File: src/rtl/vga_mem_arbiter_if.sv
// vga_mem_arbiter_if: raster position, pixel-writer and frame-memory signals of the VGA memory arbiter.
// Master is the surrounding system; slave is the arbiter.
interface vga_mem_arbiter_if #(
  parameter int ADDR_W = 19,
  parameter int DATA_W = 12
);
  logic [15:0]       HCount;
  logic [15:0]       VCount;
  logic              iWrReq;
  logic [ADDR_W-1:0] iWrAddr;
  logic [DATA_W-1:0] iWrData;
  logic              oWrReady;
  logic [ADDR_W-1:0] oMemAddr;
  logic              oMemRe;
  logic              oMemWe;
  logic [DATA_W-1:0] oMemWdata;
  logic [DATA_W-1:0] iMemRdata;
  logic [DATA_W-1:0] oPixel;
  modport master (
    output HCount, VCount, iWrReq, iWrAddr, iWrData, iMemRdata,
    input  oWrReady, oMemAddr, oMemRe, oMemWe, oMemWdata, oPixel
  );
  modport slave (
    input  HCount, VCount, iWrReq, iWrAddr, iWrData, iMemRdata,
    output oWrReady, oMemAddr, oMemRe, oMemWe, oMemWdata, oPixel
  );
endinterface

File: src/rtl/vga_mem_arbiter.sv
// vga_mem_arbiter: shares a single-port frame memory between scanout (3-slot lookahead prefetch)
// and one pixel writer that gets every slot scanout leaves free.
module vga_mem_arbiter #(
  parameter int H_ACTIVE = 640,
  parameter int H_TOTAL  = 800,
  parameter int V_ACTIVE = 480,
  parameter int V_TOTAL  = 525,
  parameter int SCALE_SH = 0,
  parameter int ADDR_W   = 19,
  parameter int DATA_W   = 12
) (
  input logic               iClk,
  input logic               iRst_n,
  vga_mem_arbiter_if.slave  bus
);
  logic [15:0]       fx_raw, fx, fy_raw, fy;
  logic              wrap, la_act, wr_go;
  logic [ADDR_W-1:0] la_addr;
  logic [ADDR_W-1:0] addr_q, addr_d;
  logic              re_q, re_d, we_q, we_d, rv_q, rv_d;
  logic [DATA_W-1:0] wdata_q, wdata_d, pix_q, pix_d;
  always_comb begin
    fx_raw  = bus.HCount + 16'd3;
    wrap    = fx_raw >= 16'(H_TOTAL);
    fx      = wrap ? fx_raw - 16'(H_TOTAL) : fx_raw;
    fy_raw  = wrap ? bus.VCount + 16'd1 : bus.VCount;
    fy      = (fy_raw >= 16'(V_TOTAL)) ? 16'd0 : fy_raw;
    la_act  = (bus.HCount < 16'(H_TOTAL)) && (bus.VCount < 16'(V_TOTAL)) &&
              (fx < 16'(H_ACTIVE)) && (fy < 16'(V_ACTIVE));
    la_addr = ADDR_W'(fy >> SCALE_SH) * ADDR_W'(H_ACTIVE >> SCALE_SH) + ADDR_W'(fx >> SCALE_SH);
  end
  // Scanout wins every slot it needs; the writer only gets slots where the lookahead is idle.
  always_comb begin
    wr_go   = bus.iWrReq && !la_act;
    re_d    = la_act;
    we_d    = wr_go;
    addr_d  = la_act ? la_addr : wr_go ? bus.iWrAddr : addr_q;
    wdata_d = wr_go ? bus.iWrData : wdata_q;
    rv_d    = re_q;
    pix_d   = rv_q ? bus.iMemRdata : '0;
  end
  always_ff @(posedge iClk or negedge iRst_n) begin
    if (!iRst_n) begin
      addr_q  <= '0;
      re_q    <= 1'b0;
      we_q    <= 1'b0;
      rv_q    <= 1'b0;
      wdata_q <= '0;
      pix_q   <= '0;
    end else begin
      addr_q  <= addr_d;
      re_q    <= re_d;
      we_q    <= we_d;
      rv_q    <= rv_d;
      wdata_q <= wdata_d;
      pix_q   <= pix_d;
    end
  end
  assign bus.oWrReady  = iRst_n && !la_act;
  assign bus.oMemAddr  = addr_q;
  assign bus.oMemRe    = re_q;
  assign bus.oMemWe    = we_q;
  assign bus.oMemWdata = wdata_q;
  assign bus.oPixel    = pix_q;
endmodule

File: src/flat_wrapper.sv
// flat-port wrapper written by rule: the top's interface ports become plain ports
module vga_mem_arbiter_flat 
#(
  parameter int H_ACTIVE = 640,
  parameter int H_TOTAL  = 800,
  parameter int V_ACTIVE = 480,
  parameter int V_TOTAL  = 525,
  parameter int SCALE_SH = 0,
  parameter int ADDR_W   = 19,
  parameter int DATA_W   = 12
)
  (iClk, iRst_n, bus_HCount, bus_VCount, bus_iWrReq, bus_iWrAddr, bus_iWrData, bus_iMemRdata, bus_oWrReady, bus_oMemAddr, bus_oMemRe, bus_oMemWe, bus_oMemWdata, bus_oPixel);
  vga_mem_arbiter_if #(.ADDR_W(ADDR_W), .DATA_W(DATA_W)) bus_i ();
  input logic iClk;
  input logic iRst_n;
  input wire logic [$bits(bus_i.HCount)-1:0] bus_HCount;
  input wire logic [$bits(bus_i.VCount)-1:0] bus_VCount;
  input wire logic [$bits(bus_i.iWrReq)-1:0] bus_iWrReq;
  input wire logic [$bits(bus_i.iWrAddr)-1:0] bus_iWrAddr;
  input wire logic [$bits(bus_i.iWrData)-1:0] bus_iWrData;
  input wire logic [$bits(bus_i.iMemRdata)-1:0] bus_iMemRdata;
  output wire logic [$bits(bus_i.oWrReady)-1:0] bus_oWrReady;
  output wire logic [$bits(bus_i.oMemAddr)-1:0] bus_oMemAddr;
  output wire logic [$bits(bus_i.oMemRe)-1:0] bus_oMemRe;
  output wire logic [$bits(bus_i.oMemWe)-1:0] bus_oMemWe;
  output wire logic [$bits(bus_i.oMemWdata)-1:0] bus_oMemWdata;
  output wire logic [$bits(bus_i.oPixel)-1:0] bus_oPixel;
  assign bus_i.HCount = bus_HCount;
  assign bus_i.VCount = bus_VCount;
  assign bus_i.iWrReq = bus_iWrReq;
  assign bus_i.iWrAddr = bus_iWrAddr;
  assign bus_i.iWrData = bus_iWrData;
  assign bus_i.iMemRdata = bus_iMemRdata;
  assign bus_oWrReady = bus_i.oWrReady;
  assign bus_oMemAddr = bus_i.oMemAddr;
  assign bus_oMemRe = bus_i.oMemRe;
  assign bus_oMemWe = bus_i.oMemWe;
  assign bus_oMemWdata = bus_i.oMemWdata;
  assign bus_oPixel = bus_i.oPixel;
  vga_mem_arbiter #(.H_ACTIVE(H_ACTIVE), .H_TOTAL(H_TOTAL), .V_ACTIVE(V_ACTIVE), .V_TOTAL(V_TOTAL), .SCALE_SH(SCALE_SH), .ADDR_W(ADDR_W), .DATA_W(DATA_W)) u_core (.iClk(iClk), .iRst_n(iRst_n), .bus(bus_i));
endmodule
File: config.mk
export PLATFORM = ihp-sg13g2
export DESIGN_NAME = vga_mem_arbiter_flat
export DESIGN_NICKNAME = d
export VERILOG_FILES = /design/src/rtl/vga_mem_arbiter_if.sv /design/src/rtl/vga_mem_arbiter.sv /design/src/flat_wrapper.sv
export SDC_FILE = /design/constraint.sdc
export NUM_CORES = 1
export LEC_CHECK = 0
export BUFFER_PORTS_ARGS = -buffer_cell sg13g2_buf_2
export CAP_MARGIN = 10
export CORE_ASPECT_RATIO = 1.75
export CORE_MARGIN = 20
export CORE_UTILIZATION = 61
export CTS_BUF_LIST = sg13g2_buf_4 sg13g2_buf_8
export DETAILED_ROUTE_END_ITERATION = 6
export HOLD_SLACK_MARGIN = 0.05
export PLACE_DENSITY = 0.88
export SLEW_MARGIN = 20
export SYNTH_ARGS = -nofsm -noshare
export SYNTH_HDL_FRONTEND = slang
export SYNTH_SLANG_ARGS = --single-unit
File: constraint.sdc
create_clock -name iClk -period 6 [get_ports iClk]
set_clock_uncertainty 0.05 [all_clocks]
set_input_delay 1.2 -clock iClk [delete_from_list [all_inputs] [get_ports iClk]]
set_output_delay 1.2 -clock iClk [all_outputs]
set_load 0.05 [all_outputs]
==> results of run 1 <==
## per-layer routing
layer	track usage	vias up	wire (um)
Metal5	0	-	8
Metal4	0.01090	2	1589
Metal3	0.1332	245	6872
Metal2	0.3319	2149	10200
Metal1	-	2258	-
## power breakdown
part	total, mW	switching, mW	internal (mW)
logic	0.203	0.126	0.0770
clock network	0.184	0.0728	0.111
registers	0.440	0.00671	0.433
total	0.827	0.205	0.621
## flip-flops by register name (all words and copies together), names as in the netlist
| name | count |
|---|---|
| u_core.bus.oMemRe | 1 |
| u_core.bus.oPixel | 12 |
| u_core.bus.oMemWe | 1 |
| u_core.bus.oMemWdata | 12 |
| u_core.rv_q | 1 |
| u_core.bus.oMemAddr | 19 |
## metrics by stage
step / util / worst slack (ns)
2_1_floorplan: - / 1.754
3_3_place_gp: 0.7260 / 1.643
3_5_place_dp: 0.7260 / 1.540
4_1_cts: 0.7452 / 1.477
5_1_grt: 0.7452 / 1.320
6_report: 0.7452 / 1.451
## synth_stat cells (17+ instances only)
cell type / number
a21oi_1: 62
and2_1: 24
buf_1: 30
dfrbpq_1: 46
inv_1: 17
mux2_1: 25
nand2_1: 43
nand3_1: 21
nor2_1: 45
nor3_1: 24
o21ai_1: 37
xnor2_1: 28
## critical path, cell delays in order
cell      delay (ns)
buf_2           0.07
o21ai_1         0.35
nor4_2          0.17
or3_1           0.25
buf_1           0.15
and2_1          0.13
nor2_1          0.11
a22oi_1         0.10
xnor2_1         0.14
o21ai_1         0.11
nand3b_1        0.22
and2_1          0.15
buf_2           0.14
## kinds of logic after synthesis
group	count (synthesis)	synth area share
flip-flops	46	0.3030
AND/OR/NAND/NOR	251	0.3113
XOR/XNOR	37	0.07222
buffers and inverters	61	0.07368
multiplexers	25	0.06099
AO/OA/AOI/OAI	132	0.1788
## layout make-up
type / instances / area, um^2
Timing Repair Buffer: 168 / 1442
Sequential cell: 46 / 2253
Fill cell: 540 / 2959
Multi-Input combinational cell: 445 / 4636
Clock inverter: 2 / 10.89
Clock buffer: 9 / 212.3
Inverter: 18 / 99.79
## worst paths after layout
check,startpoint,end
setup / recovery,bus_HCount[1],bus_oWrReady
hold / removal,u_core.bus.oMemRe$_DFF_PN0_,u_core.rv_q$_DFF_PN0_
setup reg to reg,u_core.rv_q$_DFF_PN0_,u_core.bus.oPixel[1]$_DFF_PN0_
hold reg to reg,u_core.bus.oMemRe$_DFF_PN0_,u_core.rv_q$_DFF_PN0_
max in group asynchronous,iRst_n,u_core.bus.oPixel[8]$_DFF_PN0_
min in group asynchronous,iRst_n,u_core.bus.oMemAddr[0]$_DFFE_PN0P_
==> metrics.md, run 1 <==
| Metric | Value |
|---|---|
| First-pass GRT wire length | `28700 um` |
| PortBufs | `123` |
| Mean Syn Cell Area | `13.47 um^2` |
| Initial cell density of the core | `0.6404` |
| TritonCTS clock tree | `built` |
| Detailed-route via count | `4654` |
| Placed instance count | `roughly 680` |
| Total Power | `approximately 0.83 mW` |
| Share of cells above drive strength 1 | `0.2122` |
| Kind of critical path | `in2out` |
| Antenna Cells | `0` |
| Peak supply drop | `0.5844 mV` |
| H-tree levels | `3` |
| DR vias/cell | `~6.8` |
| Cells after Synth | `between 500 and 600` |
| Worst Setup End Kind | `output pin` |
| Post-CTS Setup Bufs | `0` |
| DR WL/cell | `27.13 um` |
| Final instance area | `0.008655 mm^2` |
| Final Hold Viols | `0` |
| Worst slew pin tran | `0.4671 ns` |
| Clock sinks | `between 40 and 50` |
| Reg2reg setup slack | `between 5 and 6 ns` |
| Synth cell types | `34` |
| Horiz. Die Dim | `123.5 um` |
| Sum Neg Setup Slack | `0 ns` |
| Initial DRC Count | `between 500 and 600` |
| Headroom to the max-slew limit | `0.8137` |
| Die footprint | `0.02297 mm^2` |
| Crit path max fanout | `8` |
| FP Rows | `37` |
| Gr usage total | `0.1115` |
| Cts bufs inserted | `9` |
| Fin crit period | `~4.5 ns` |
| Max-cap viol count | `0` |
| Seq/Total Area, Yosys | `0.3030` |
| Post-synthesis register bit count | `46` |
| Path depth of the worst reg2reg path | `2` |
| Final slew viol count | `0` |
| Hold path depth | `0` |
| Synth Net Count | `630` |
| Cell Count, Final, Fillers Out | `about 690` |
| Total grt overflow | `0` |
| Pre-antenna DRT Iters | `4` |
| Core Area | `approximately 0.012 mm^2` |
| CP Data Required Time | `about 4.8 ns` |
| Final hold slack | `approximately 0.17 ns` |
| Initial antenna violation count | `0` |
| Final #Nets | `about 770` |
| TAP cells | `0` |
| Drt drc | `0` |
| Post-cts resize count | `0` |
| DP Area | `around 0.0084 mm^2` |
| Clk buf depth | `2` |
| Vias in the first global route | `approximately 4200` |
| Pin count of the biggest net entering global routing | `9` |
| Crit start category | `primary input` |
| Synthesis Warnings | `1` |
| HP Class | `reg2reg` |
| Share of the synthesized area in the top cell type | `0.3030` |
| RSZ-0062 raised after global routing | `false` |
| # IOs | `approximately 120` |
| Post-route clock period utilization | `0.7582` |
| Post-DP HPWL | `around 15000 um` |
| Die Y | `roughly 190 um` |
| Fmax | `approximately 0.22 GHz` |
| Clk slew on worst S/H paths | `about 0.03 ns` |
| Post-CTS Hold Buffers | `0` |
| Most frequent cells in the layout | `123 x buf_2, 62 x a21oi_1, 46 x dfrbpq_1, 45 x nor2_1, 45 x buf_1` |
| Area delta synth->final | `16.37%` |
| Leak | `about 240 nW` |
| Commonest non-fill, non-tap cell in the layout | `buf_2` |
| Status | `complete, no violations` |
| Pins over their fanout limit | `0` |
| Top cells by area, synth | `dfrbpq_1 30%, a21oi_1 7.6%, mux2_1 6.1%` |
| Final setup fails | `0` |
| GPL Wtd Cong | `approximately 0.62` |
| Mapped cell area | `0.007437 mm^2` |
| Power per cell area | `about 96 mW/mm^2` |
| Clock Latency Late Sink | `between 0.15 and 0.2 ns` |
| Area leader, netlist | `dfrbpq_1` |
| WP data arrival | `3.30 ns` |
| Top FF cell, synth | `dfrbpq_1` |
| Total wire length | `about 19000 um` |
| Post-route ant nets | `0` |
| Clock root cell | `buf_8` |
Power figures use the tool's default switching activity.
==> inputs of run 2 (changes only) <==
Settings changed: CORE_UTILIZATION 61 to 56, PLACE_DENSITY 0.88 to 0.82.
Clock period 6 ns to 4.4 ns, I/O delays scaled along.
==> run 2 against run 1 <==
Net effect:
- non-clock buffer count unchanged
- cell area about the same
- clock-buffer cell count unchanged
- die area increased by 6.5%
- first-iteration DRC count decreased by 23%
- wire length decreased by 2.2%
- final cell count unchanged
- critical path type unchanged
- highest routed layer is now Metal4
==> metrics.md, run 2 (synthesized netlist as in run 1, its figures left out) <==
| Metric | Value |
|---|---|
| Pin count of the biggest net entering global routing | `9` |
| Setup WS post-layout | `about 0.45 ns` |
| Antenna Cells | `0` |
| CP Data Required Time | `3.47 ns` |
| Sw Share | `0.2505` |
| Crit path cell chain | `buf_2 > o21ai_1 > nor3_2 > buf_2 > a21o_1 > nor2_1 > nand2_2 > nor3_1 > a221oi_1 > nand3b_1 > and2_1 > buf_2` |
| Detailed-route via count | `approximately 4500` |
| Final setup fails | `0` |
| Sum Neg Setup Slack | `0 ns` |
| Die Y | `a little under 200 um` |
| Max stage delay on crit path | `between 0.3 and 0.4 ns` |
| Final #Nets | `~770` |
| Initial cell density of the core | `0.5807` |
| Worst Setup End Kind | `output pin` |
| PortBufs | `~120` |
| Pint | `~0.85 mW` |
| Pre-antenna DRT Iters | `5` |
| NetSw | `between 0.2 and 0.3 mW` |
| Worst slew pin tran | `roughly 0.41 ns` |
| Commonest non-fill, non-tap cell in the layout | `buf_2` |
| Clock power frac | `0.226` |
| DR vias/cell | `roughly 6.6` |
| Core Area | `roughly 0.013 mm^2` |
| Clock sinks | `46` |
| Vias in the first global route | `between 4000 and 5000` |
| Total grt overflow | `0` |
| Most frequent cells in the layout | `125 x buf_2, 62 x a21oi_1, 46 x dfrbpq_1, 45 x nor2_1` |
| H-tree levels | `3` |
| Post-CTS Hold Buffers | `0` |
| Clk buf depth | `2` |
| First-pass GRT wire length | `27550 um` |
| Horiz. Die Dim | `127.1 um` |
| Critical path's slowest cell | `o21ai_1` |
| Critical Path Most Common Cell | `buf_2` |
| TAP cells | `0` |
| TritonCTS clock tree | `built` |
| Total wire length | `~18000 um` |
| Initial antenna violation count | `0` |
| Clock Latency Late Sink | `approximately 0.17 ns` |
| Placed instance count | `roughly 680` |
| Initial DRC Count | `395` |
| DR WL/cell | `between 20 and 30 um` |
| Crit start category | `primary input` |
| Max-cap viol count | `0` |
| Post-cts resize count | `0` |
| Status | `complete, no violations` |
| Post-DP HPWL | `around 15000 um` |
| Gr usage total | `0.09952` |
| Leak | `305.3 nW` |
| # IOs | `124` |
| Top cell family by delay on the critical path | `simple AND/OR/NAND/NOR gates` |
| Clk slew on worst S/H paths | `around 0.030 ns` |
| Crit path max fanout | `8` |
| Share of cells above drive strength 1 | `0.2151` |
| Headroom to the max-slew limit | `0.8348` |
| Post-route ant nets | `0` |
| Buffers & Inverters on Critical Path | `3` |
| Cts bufs inserted | `9` |
| GPL Wtd Cong | `about 0.54` |
| Post-CTS Setup Bufs | `0` |
| Final Hold Viols | `0` |
| Final Util | `0.6760` |
| Reg power frac | `0.530` |
| Fmax | `between 0.2 and 0.3 GHz` |
| Clock root cell | `buf_8` |
| Max FFs per register | `19` |
| WP data arrival | `approximately 3 ns` |
| Pins over their fanout limit | `0` |
| Area delta synth->final | `16.42%` |
| Die footprint | `around 0.024 mm^2` |
| RSZ-0062 raised after global routing | `false` |
| Place WS | `0.4931 ns` |
| Kind of critical path | `in2out` |
| Post-route clock period utilization | `0.8983` |
| Power per cell area | `130.5 mW/mm^2` |
| Combinational share of power | `0.244` |
| HP Class | `reg2reg` |
| Cell Count, Final, Fillers Out | `688` |
| Drt drc | `0` |
| Fin crit period | `~4.0 ns` |
| Final slew viol count | `0` |
| Peak supply drop | `around 1.2 mV` |
| FP Rows | `39` |
==> run 2: area by class of cell <==
cell class	count	area, um^2
Fill cell	672	4150
Multi-Input combinational cell	445	4636
Clock buffer	9	212.3
Inverter	18	99.79
Sequential cell	46	2253
Clock inverter	2	10.89
Timing Repair Buffer	168	1446
==> run 2: worst register-to-register path, stage delays in order, from the launching register on <==
cell and delay, ns:
dfrbpq_1 0.18, nor2b_1 0.10, a21oi_1 0.04, nand2_1 0.05, o21ai_1 0.07, nor3_2 0.08
==> run 2: final timing paths <==
| check | start | to | slack [ns] | cells past startpoint |
|---|---|---|---|---|
| max | bus_HCount[1] | bus_oWrReady | 0.45 | 12 |
| min | u_core.bus.oMemRe$_DFF_PN0_ | u_core.rv_q$_DFF_PN0_ | 0.17 | 0 |
| min in group asynchronous | iRst_n | u_core.bus.oMemWdata[5]$_DFFE_PN0P_ | 0.89 | 1 |
| max in group asynchronous | iRst_n | u_core.bus.oPixel[3]$_DFF_PN0_ | 2.42 | 5 |
| min reg2reg | u_core.bus.oMemRe$_DFF_PN0_ | u_core.rv_q$_DFF_PN0_ | 0.17 | 0 |
| max reg2reg | u_core.bus.oMemAddr[17]$_DFFE_PN0P_ | u_core.bus.oMemAddr[17]$_DFFE_PN0P_ | 3.70 | 5 |
==> run 2: per-layer routing <==
metal	track usage	vias up	wire, um
Metal1	-	2254	-
Metal2	0.2933	2075	10160
Metal3	0.1214	198	6800
Metal4	0.005202	0	1308
Metal5	0	-	0
==> run 2: through the flow <==
| stage | hold slack, ns | cell area, um^2 | total power [mW] |
|---|---|---|---|
| after global routing | 0.1689 | 8658 | 1.172 |
| after detailed placement | 0.1536 | 8435 | 0.8741 |
| after global placement | 0.1490 | 8435 | 0.8660 |
| after CTS | 0.1661 | 8658 | 1.129 |
| after floorplan | 0.2114 | 7437 | 0.7925 |
| final | 0.1662 | 8658 | 1.130 |
==> run 2: power by group through the flow <==
stage                     clock (mW)  sequential [mW]  combinational, mW
after detailed placement           0            0.603              0.272
after CTS                      0.256            0.599              0.274
final                          0.255            0.599              0.276
after global placement             0            0.601              0.265
after floorplan                    0            0.647              0.145
after global routing           0.274            0.600              0.297
